==> src/rtl/product_accumulator.sv <==
// rtl/product_accumulator.sv - accumulates a valid/ready stream of products into per-group saturated sums
module product_accumulator #(
    parameter int PROD_W = 8,
    parameter int ACC_W  = 16,
    parameter int CNT_W  = 4
) (
    input  logic              clk,
    input  logic              rst_n,
    input  logic              in_valid,
    output logic              in_ready,
    input  logic [PROD_W-1:0] in_product,
    input  logic              in_last,
    output logic              out_valid,
    input  logic              out_ready,
    output logic [ACC_W-1:0]  out_sum,
    output logic [CNT_W-1:0]  out_count,
    output logic              out_sat
);

    localparam logic ST_ACCUM = 1'b0;
    localparam logic ST_HOLD  = 1'b1;

    logic             r_state;
    logic [ACC_W-1:0] r_acc;
    logic [CNT_W-1:0] r_count;
    logic             r_sat;

    logic             w_accept;
    logic [ACC_W:0]   w_sum;
    logic             w_count_full;

    assign w_accept     = in_valid && (r_state == ST_ACCUM);
    assign w_sum        = {1'b0, r_acc} + {{(ACC_W + 1 - PROD_W){1'b0}}, in_product};
    assign w_count_full = &r_count;

    always_ff @(posedge clk) begin
        if (!rst_n) begin
            r_state <= ST_ACCUM;
            r_acc   <= '0;
            r_count <= '0;
            r_sat   <= 1'b0;
        end else if (r_state == ST_HOLD) begin
            // Result stays frozen until the consumer takes it, then the group clears.
            if (out_ready) begin
                r_state <= ST_ACCUM;
                r_acc   <= '0;
                r_count <= '0;
                r_sat   <= 1'b0;
            end
        end else if (w_accept) begin
            // A saturated acc is all ones, so any further add overflows back to all ones.
            if (w_sum[ACC_W]) begin
                r_acc <= '1;
                r_sat <= 1'b1;
            end else begin
                r_acc <= w_sum[ACC_W-1:0];
            end
            if (!w_count_full) begin
                r_count <= r_count + CNT_W'(1);
            end
            if (in_last) begin
                r_state <= ST_HOLD;
            end
        end
    end

    assign in_ready  = (r_state == ST_ACCUM);
    assign out_valid = (r_state == ST_HOLD);
    assign out_sum   = r_acc;
    assign out_count = r_count;
    assign out_sat   = r_sat;

endmodule

==> config.mk <==
export PLATFORM = asap7
export DESIGN_NAME = product_accumulator
export DESIGN_NICKNAME = d
export VERILOG_FILES = /design/src/rtl/product_accumulator.sv
export SDC_FILE = /design/constraint.sdc
export NUM_CORES = 1
export LEC_CHECK = 0
export ABC_AREA = 1
export BUFFER_PORTS_ARGS = -buffer_cell BUFx3_ASAP7_75t_R
export CORE_ASPECT_RATIO = 1.1
export CORE_MARGIN = 1
export CORE_UTILIZATION = 50
export CORNER = TC
export DETAILED_ROUTE_END_ITERATION = 8
export GPL_TIMING_DRIVEN = 0
export PLACE_DENSITY_LB_ADDON = 0.3
export SLEW_MARGIN = 20
export SYNTH_ARGS = -nofsm -noshare
export SYNTH_HDL_FRONTEND = slang
export SYNTH_SLANG_ARGS = --single-unit
==> constraint.sdc <==
# times in ps, capacitances in fF
create_clock -name clk -period 880 [get_ports clk]
set_input_delay 132 -clock clk [delete_from_list [all_inputs] [get_ports clk]]
set_output_delay 132 -clock clk [all_outputs]
set_load 5 [all_outputs]
After elaboration in Yosys (flattened, before gate mapping)
Cells that the tools add are included.
Widths: inputs -> output; s select.
{ "totals": {"wordCells": 32, "reg_bits": 22, "in_bits": 13, "output_inout_bits": 23} }
{ "classes": {"bitwise": 1, "n_reduce_logical": 7, "n_eq_ne": 2, "mux": 16, "addsub": 2} }
{ "op_table": {"columns": ["operator", "count"], "rows": [
  ["$mux 16", 4],
  ["$add 16x8->17", 1],
  ["$mux 4", 4],
  ["$mux 1", 8],
  ["$reduce_and 3->1", 2],
  ["$add 4x1->4 const B", 1],
  ["$ne 2x2->1 const B", 2],
  ["$reduce_and 4->1", 1],
  ["$reduce_bool 2->1", 2],
  ["$reduce_and 2->1", 1],
  ["$logic_and 1x1->1", 1],
  ["$not 1->1", 1]
]} }

Longest topological paths before layout
Gate-level depths: netlist (run 1).
{ "depth": {"ltp_word": 4, "mapped_depth": 13, "ltp_nobuf": 13} }

Worst setup path after synthesis (run 1)
OpenSTA, ideal clock, no wires.
{ "synth_path": {"path_kind": "input port to flip-flop", "startpoint": "input in_product[0]", "endpoint": "register r_acc[10] (netlist: out_sum[10])", "t_required_ps": 858.5, "setup_slack_ps": 513.6, "stages": 11, "arrival_ps": 344.9, "setup_time_ps": 21.5, "path_cell_list": "NAND2x1 FAx1 INVx1 NOR3x1 OAI21x1 OAI21x1 AND3x1 BUFx6f BUFx12f OAI21x1 AOI21x1"} }
{ "synth_via": {"elab_chain_cells": 4} }
{ "synth_lines": {"columns": ["item", "line", "source"], "rows": [
  ["start: declaration", "11", "input logic [PROD_W-1:0] in_product,"],
  ["$add 16x8->17", "33", "assign w_sum = {1'b0, r_acc} + {{(ACC_W + 1 - PROD_W){1'b0}}, in_product};"],
  ["$mux 16", "52", "if (w_sum[ACC_W]) begin"],
  ["$mux 16", "50", "end else if (w_accept) begin"],
  ["$mux 16", "42", "end else if (r_state == ST_HOLD) begin"],
  ["end signal: assignment", "56", "r_acc <= w_sum[ACC_W-1:0];"],
  ["end: declaration", "24", "logic [ACC_W-1:0] r_acc;"]
]} }
Every way passes these cells. The select of a mux whose other input is x is not followed.
A chain may end at the register's enable or synchronous reset.

Worst setup path after layout (run 1)
{ "layout_path": {"startpoint": "input in_product[1]", "endpoint": "register r_acc[7] (netlist: out_sum[7])"} }
Same word-level chain as after synthesis.

==> results of run 1 <==
-- cell usage after synthesis --
master,number
NAND2x1,38
AO21x1,6
INVx2,5
XOR2x2,16
OAI21x1,25
OAI22x1,1
OA21x2,1
BUFx12f,1
BUFx6f,3
NOR3x1,1
NAND2x2,4
NAND3x1,3
AND4x1,1
FAx1,1
AOI21x1,28
INVx4,1
INVx1,38
DFFHQNx1,22
BUFx2,2
NOR2x1,18
OA211x2,1
AND3x1,9
AND2x4,1
XNOR2x2,3
AND2x2,7
XNOR2x1,1
OR3x1,2
AOI22x1,1
-- stage by stage --
step                  util  total power [mW]  area [µm²]
floorplan                -           0.06418       27.89
global placement    0.6093           0.07072       32.59
detailed placement  0.6093           0.07086       32.59
CTS                 0.6148           0.08382       32.88
global route        0.6148           0.08600       32.88
finish              0.6148           0.08307       32.88
-- sequential cells by signal (all words and copies together) (netlist names) --
register	count
out_count	4
out_sat	1
out_valid	1
out_sum	16
-- logic make-up after synthesis --
group           after synthesis
simple gates                 84
buf+inv                      50
xor+xnor                     20
flops                        22
compound gates               63
fa+ha+maj                     1
-- worst max-delay path: cells and delay by family --
kind | cells | cell delay [ps]
buffers and inverters | 5 | 98
AND/OR/NAND/NOR | 2 | 53
adder cells (fa/ha/maj) | 1 | 25
AO/OA/AOI/OAI | 4 | 72
-- report_power, final --
part	internal [mW]	switching [mW]
Clock	0.00403	0.00967
Sequential	0.0318	0.00189
Combinational	0.0147	0.0210
Total	0.0505	0.0325
-- metal layers --
layer	share of wire	GRT usage	wire, µm	vias up
M1	-	-	-	827
M2	0.40	0.1461	189	1040
M3	0.49	0.1447	231	68
M4	0.056	0.01556	26	29
M5	0.043	0.02488	20	0
M6	0	0	0	0
M7	0	0	0	-
-- final cells by class --
type / instances / area (µm²) / area share
Tap cell: 56 / 1.633 / 0.04967
Inverter: 44 / 2.041 / 0.06208
Sequential cell: 22 / 6.415 / 0.1951
Clock inverter: 1 / 0.07290 / 0.002217
Multi-Input combinational cell: 168 / 18.59 / 0.5654
Buffer: 6 / 0.8456 / 0.02572
Timing Repair Buffer: 35 / 3.062 / 0.09313
Clock buffer: 3 / 0.2187 / 0.006652
-- how the worst min path moves through the flow --
stage / from / endpoint / slack [ps] / depth (start not counted)
after CTS: out_sum[15] / out_sum[15] / 52 / 1
after floorplan: out_sat / out_sat / 52 / 1
final: out_sum[15] / out_sum[15] / 52 / 1
after global routing: out_sum[15] / out_sum[15] / 54 / 1
after global placement: out_sum[15] / out_sum[15] / 53 / 1
after detailed placement: out_sum[15] / out_sum[15] / 53 / 1
==> results.json, run 1 <==
{
  "status": "complete, no violations",
  "clock_latency_ps": 50,
  "synth-compound-area-share": 0.2588,
  "post-cts-setup-buffers": 0,
  "cts_tree": "built",
  "synth-xor-area-share": 0.1155,
  "max_stage_delay_ps": 31,
  "p_leak_nw": 30.28,
  "synth_nets": 254,
  "vias_per_cell": 5.863,
  "period_needed_ps": 350.9,
  "tightest_slew_ps": 68.73,
  "wl_per_cell_um": 1.397,
  "power_density_nw_per_um2": 2527,
  "r2r_cells": 12,
  "grt_pass1_wl_um": 825,
  "yosys_register_bits": 22,
  "drive_gt1_frac": 0.3011,
  "htree_levels": 1,
  "crit_fanout": 10,
  "synth_comb_area_leader": "simple AND/OR/NAND/NOR gates",
  "syn_inst": 240,
  "synth.avg_cell_area_um2": 0.1162,
  "seq_area_frac_synth": 0.2300,
  "fin_crit_sh": 0.3987,
  "worst_ep_arrival_time_ps": 385,
  "cp-endpoint": "out_sum[7]",
  "finalClockSkew_ps": 4.446,
  "synth_fa_ha_area_frac": 0.007318,
  "ctsResizeCount": 0,
  "rows": 28,
  "yosysTopAreaCellShare": 0.2300,
  "maxCapViolCount": 0,
  "hpwl_um": 388.3,
  "clock.fmax_ghz": 2.850,
  "start_util": 0.5216,
  "synth-simple-area-share": 0.2849,
  "drc_errors": 0,
  "cp.required_ps": 914,
  "synthTopCellsByArea": "DFFHQNx1 (23%), NAND2x1 (12%), AOI21x1 (12%)",
  "dieArea_um2": 89.69,
  "mostFrequentLayoutCells": "INVx1 (38), NAND2x1 (38), BUFx3 (35), AOI21x1 (28), OAI21x1 (25)",
  "hold_path.class": "flop to flop",
  "critical_path_class": "input pin to flop",
  "overflow": 0,
  "hold_violations": 0,
  "io_pins": 36,
  "layout.cells.non_filler": 335,
  "end_kind": "flop",
  "place_congestion": 0.5286,
  "crit_path_frequent_cell": "OAI21x1",
  "ctsHoldBuffers": 0,
  "path_clk_slew_ps": 40,
  "r2r_slack_ps": 542,
  "grt_max_degree": 14,
  "numPortBuffers": 35,
  "synth_top_area_cell": "DFFHQNx1",
  "final.setup.tns_ps": 0,
  "cp_slowest_cell": "AND3x1",
  "cts_buffers": 3,
  "clock_path_buffers": 2,
  "ys_types": 28,
  "crit_start": "in_product[1]",
  "nets": 294,
  "dieWidth_um": 9.121,
  "hold_slack_ps": 51.88,
  "postRouteWirelength_um": 468,
  "first_pass_iters": 2,
  "worstReg2RegEnd": "out_sum[7]",
  "grtUsageTotal": 0.06846,
  "insertedDiodeCount": 0,
  "cp-start-kind": "input pin",
  "synth-warning-count": 1,
  "routed-via-count": 1964,
  "grt_pass1_vias": 1961,
  "coreArea_um2": 53.48,
  "placed_cells": 331,
  "synthToLayoutAreaGrowth_pct": 17.88,
  "pre_cts_ws_ps": 475.3,
  "cts_root_buf": "BUFx2",
  "postRouteAntennaNets": 0,
  "initialDrtViolationCount": 17,
  "slew_headroom": 0.7852,
  "r2r_start": "out_sum[0]",
  "vdd_drop_max_mv": 0.6470,
  "setup_ws_ps": 529.1,
  "cts_sinks": 22,
  "fill_cells": 320,
  "setup_viol": 0,
  "die_h_um": 9.833,
  "rsz0062_at_grt": "no",
  "syn_area_um2": 27.89,
  "cp_cell_sequence": "BUFx3 -> INVx1 -> FAx1 -> INVx1 -> NOR3x1 -> OAI21x1 -> OAI21x1 -> AND3x1 -> BUFx6f -> BUFx12f -> OAI21x1 -> AOI21x1",
  "slew_viol_final": 0
}
(Power assumes the default switching activity.)
==> run 2: changes to the inputs <==
clock period = 310 ps   (was 880 ps; I/O delays follow)
==> run 2 against run 1 <==
Combinational power grew to 2.9 times the previous value; largest power group unchanged; non-clock buffer count grew 12; sequential share of layout area shrank 0.71 points; utilization grew 2.3 points; final cell count grew 3.6%; highest routed layer unchanged; clock skew grew 0.39 ps; hold slack lost 43 ps; critical path type is now flop to flop.
==> results.json, run 2 (synthesis results as in run 1) <==
{
  "grtUsageTotal": 0.06980,
  "cp.required_ps": 345,
  "crit_family": "buffers and inverters",
  "slew_headroom": 0.7725,
  "vias_per_cell": 5.726,
  "vdd_drop_max_mv": 2.070,
  "cp_cell_sequence": "INVx3 -> NAND2x2 -> FAx1 -> INVx1 -> NOR3x1 -> OAI21x1 -> OAI21x1 -> AND3x1 -> BUFx6f -> BUFx6f -> OAI21x1 -> AOI21x1",
  "cts_tree": "built",
  "period_needed_ps": 301.6,
  "crit_path_frequent_cell": "OAI21x1",
  "power_mw": 0.2408,
  "crit_fanout": 6,
  "hold_path.class": "input pin to flop",
  "end_kind": "flop",
  "final_common_cell": "BUFx3",
  "cts_buffers": 3,
  "setup_viol": 0,
  "insertedDiodeCount": 0,
  "htree_levels": 1,
  "largest_reg_flops": 16,
  "nets": 306,
  "synthToLayoutAreaGrowth_pct": 22.32,
  "fin_crit_sh": 0.9730,
  "fin_util": 0.6380,
  "start_util": 0.5216,
  "max_stage_delay_ps": 69,
  "p_leak_nw": 32.83,
  "dieArea_um2": 89.69,
  "place_congestion": 0.5116,
  "critPathBufInv": 4,
  "grt_pass1_vias": 2004,
  "coreArea_um2": 53.48,
  "drive_gt1_frac": 0.3368,
  "clock.fmax_ghz": 3.315,
  "critical_path_class": "flop to flop",
  "worst_ep_arrival_time_ps": 337,
  "routed-via-count": 1987,
  "hold_violations": 0,
  "rsz0062_at_grt": "yes",
  "finalClockSkew_ps": 4.833,
  "postRouteAntennaNets": 0,
  "overflow": 0,
  "cp-start-kind": "flop",
  "clock_latency_ps": 50,
  "drc_errors": 0,
  "slew_viol_final": 0,
  "initialDrtViolationCount": 8,
  "hpwl_um": 392,
  "numPortBuffers": 35,
  "fill_cells": 310,
  "status": "complete, no violations",
  "maxCapViolCount": 0,
  "cts_sinks": 22,
  "first_pass_iters": 2,
  "tightest_slew_ps": 72.80,
  "rows": 28,
  "die_h_um": 9.833,
  "grt_pass1_wl_um": 833,
  "grt_max_degree": 14,
  "io_pins": 36,
  "ctsHoldBuffers": 0,
  "wl_per_cell_um": 1.409,
  "cp_slowest_cell": "DFFHQNx1",
  "seq_area_um2": 6.415,
  "clock_path_buffers": 2,
  "path_clk_slew_ps": 42,
  "dieWidth_um": 9.121,
  "multi_input_area_um2": 18.71,
  "mostFrequentLayoutCells": "BUFx3 (46), INVx1 (38), NAND2x1 (37), AOI21x1 (28), OAI21x1 (25)",
  "postRouteWirelength_um": 489,
  "power_density_nw_per_um2": 7057,
  "cts_root_buf": "BUFx2"
}
## run 2: changes by cell type in the layout (fill, tap and decap cells not counted)
cell	previous run	this run
NOR2x2	0	1
BUFx6f	3	4
BUFx3	35	46
INVx2	5	4
INVx3	1	2
NOR2x1	18	17
NAND2x1	38	37
NAND2x2	4	5
## run 2: layout make-up
cell class,count,area share
flip-flops and latches,22,0.1880
clock inverters,1,0.002137
plain buffers,6,0.02479
repair buffers,47,0.1222
inverters,44,0.06026
clock buffers,3,0.006410
well taps,56,0.04786
multi-input cells,168,0.5483
## run 2: repair_timing
item,CTS,global route
setup endpoints to repair,10,10
setup buffers,4,7
cloned,0,1
pin swaps,1,5
gates resized for setup,0,3
## run 2: final timing paths
kind | from | end | slack [ps] | cells after the start
max | out_sum[0] | out_sum[10] | 8 | 12
min | rst_n | out_count[2] | 9 | 2
max reg2reg | out_sum[0] | out_sum[10] | 8 | 12
min reg2reg | out_sum[15] | out_sum[15] | 52 | 1
## run 2: metrics by stage
| stage | hold slack [ps] | setup WS, ps | setup TNS [ps] | instances | cell area [µm²] |
|---|---|---|---|---|---|
| 2_1_floorplan | 49.06 | -4.014 | -37.59 | 240 | 27.96 |
| 6_report | 8.810 | 8.385 | 0 | 347 | 34.12 |
| 4_1_cts | 8.120 | 1.294 | 0 | 339 | 33.30 |
| 3_5_place_dp | 53.58 | -12.73 | -122.8 | 331 | 32.66 |
| 3_3_place_gp | 52.97 | -11.43 | -109.5 | 331 | 32.66 |
| 5_1_grt | 7.196 | -5.393 | -35.78 | 347 | 34.12 |
## run 2: per-layer routing
layer | global-route usage | wire, µm
M2 | 0.1501 | 186
M3 | 0.1450 | 251
M4 | 0.02000 | 33
M5 | 0.02300 | 17
M6 | 0 | 0
M7 | 0 | 0
## run 2: power breakdown
part	internal (mW)	switching, mW	total (mW)
clock	0.0115	0.0281	0.0396
sequential	0.0902	0.00554	0.0958
combinational	0.0446	0.0608	0.105
==> run 3: changes to the inputs <==
CORE_ASPECT_RATIO = not set   (was 1.1)
CORE_UTILIZATION = 40   (was 50)
==> run 3 against run 2 <==
Clock skew decreased by 0.41 ps; flip-flop and latch count unchanged; final area hardly changed; combinational power is essentially flat; global-route usage fell by 0.95 points; critical endpoint is now out_sum[6].
==> results.json, run 3 (synthesis results as in run 1) <==
{
  "dieArea_um2": 107.1,
  "routed-via-count": 2020,
  "synthToLayoutAreaGrowth_pct": 22.42,
  "final.setup.tns_ps": 0,
  "placed_area_um2": 32.78,
  "vdd_drop_max_mv": 1.830,
  "p_leak_nw": 32.63,
  "hold_slack_ps": 8.524,
  "largest_reg_flops": 16,
  "nets": 305,
  "design_area_um2": 34.15,
  "mostFrequentLayoutCells": "BUFx3 (45), INVx1 (38), NAND2x1 (37), AOI21x1 (28), OAI21x1 (25)",
  "numPortBuffers": 35,
  "power_mw": 0.2411,
  "fin_crit_sh": 0.9772,
  "clock_latency_ps": 50,
  "power_density_nw_per_um2": 7061,
  "clock.fmax_ghz": 3.301,
  "crit_start": "out_sum[0]",
  "htree_levels": 1,
  "cts_root_buf": "BUFx2",
  "period_needed_ps": 302.9,
  "first_pass_iters": 3,
  "slew_headroom": 0.7824,
  "dieWidth_um": 10.35,
  "clock_path_buffers": 2,
  "die_h_um": 10.35,
  "wl_per_cell_um": 1.434,
  "maxCapViolCount": 0,
  "worst_ep_arrival_time_ps": 338,
  "path_clk_slew_ps": 42,
  "layout.cells.non_filler": 350,
  "coreArea_um2": 67.36,
  "cp.required_ps": 346,
  "hold_start": "rst_n",
  "hold_path.class": "input pin to flop",
  "rows": 30,
  "hpwl_um": 403.1,
  "end_kind": "flop",
  "fin_util": 0.5069,
  "status": "complete, no violations",
  "grt_pass1_wl_um": 856,
  "r2r_start": "out_sum[0]",
  "vias_per_cell": 5.771,
  "tightest_slew_ps": 69.62,
  "setup_ws_ps": 7.067,
  "grtUsageTotal": 0.06031,
  "ctsHoldBuffers": 0,
  "pre_cts_ws_ps": -17.70,
  "initialDrtViolationCount": 20,
  "io_pins": 36,
  "placed_cells": 335,
  "drive_gt1_frac": 0.3345,
  "grt_pass1_vias": 1961,
  "cts_tree": "built",
  "cts_buffers": 3,
  "crit_fanout": 5,
  "cp-start-kind": "flop",
  "place_congestion": 0.5238,
  "start_util": 0.4141,
  "finalClockSkew_ps": 4.424,
  "grt_max_degree": 14,
  "insertedDiodeCount": 0,
  "drc_errors": 0,
  "critical_path_class": "flop to flop",
  "postRouteWirelength_um": 502,
  "hold_violations": 0,
  "setup_viol": 0,
  "rsz0062_at_grt": "yes",
  "cts_sinks": 22,
  "final_common_cell": "BUFx3",
  "postRouteAntennaNets": 0,
  "slew_viol_final": 0,
  "overflow": 0
}
-- run 3: changes by cell type in the layout (fill, tap and decap cells not counted) --
| cell | change |
|---|---|
| BUFx3 | -1 |
-- run 3: critical path, stage by stage (launching register included) --
cell	delay, ps
DFFHQNx1	68
INVx3	15
NAND2x2	12
FAx1	22
INVx1	20
NOR3x1	20
OAI21x1	17
OAI21x1	18
AND3x1	29
BUFx6f	21
BUFx6f	20
OAI21x1	11
AOI21x1	13
-- run 3: metal layers --
| layer | wire [µm] | track usage | vias to the layer above |
|---|---|---|---|
| M7 | 0 | 0 | - |
| M6 | 0 | 0 | 0 |
| M5 | 20 | 0.02012 | 0 |
| M4 | 25 | 0.01264 | 30 |
| M3 | 246 | 0.1193 | 74 |
| M2 | 211 | 0.1405 | 1067 |
| M1 | - | - | 849 |
-- run 3: path summary, 6_finish.rpt --
check / end / cells past startpoint / slack [ps]
hold / removal: out_count[2] / 2 / 9
setup reg to reg: out_sum[6] / 12 / 7
setup / recovery: out_sum[6] / 12 / 7
hold reg to reg: out_sum[15] / 1 / 52
-- run 3: area by class of cell --
cell class                 count  area (µm²)
multi-input combinational    168       18.71
sequential                    22       6.415
timing repair buffer          46       4.082
tap                           60       1.750
fill                         382       33.21
buffer                         6      0.8456
clock buffer                   3      0.2187
inverter                      44       2.056
clock inverter                 1     0.07290
-- run 3: power breakdown --
part | switching, mW | internal, mW
clock network | 0.0283 | 0.0115
registers | 0.00543 | 0.0902
logic | 0.0611 | 0.0446
total | 0.0948 | 0.146
-- run 3: timing repair --
item | CTS | global route
gates cloned | 0 | 1
pin swaps | 2 | 10
endpoints found under the setup margin | 11 | 10
resized for setup | 0 | 3
endpoints found under the hold margin | 0 | 0
setup buffers | 4 | 6
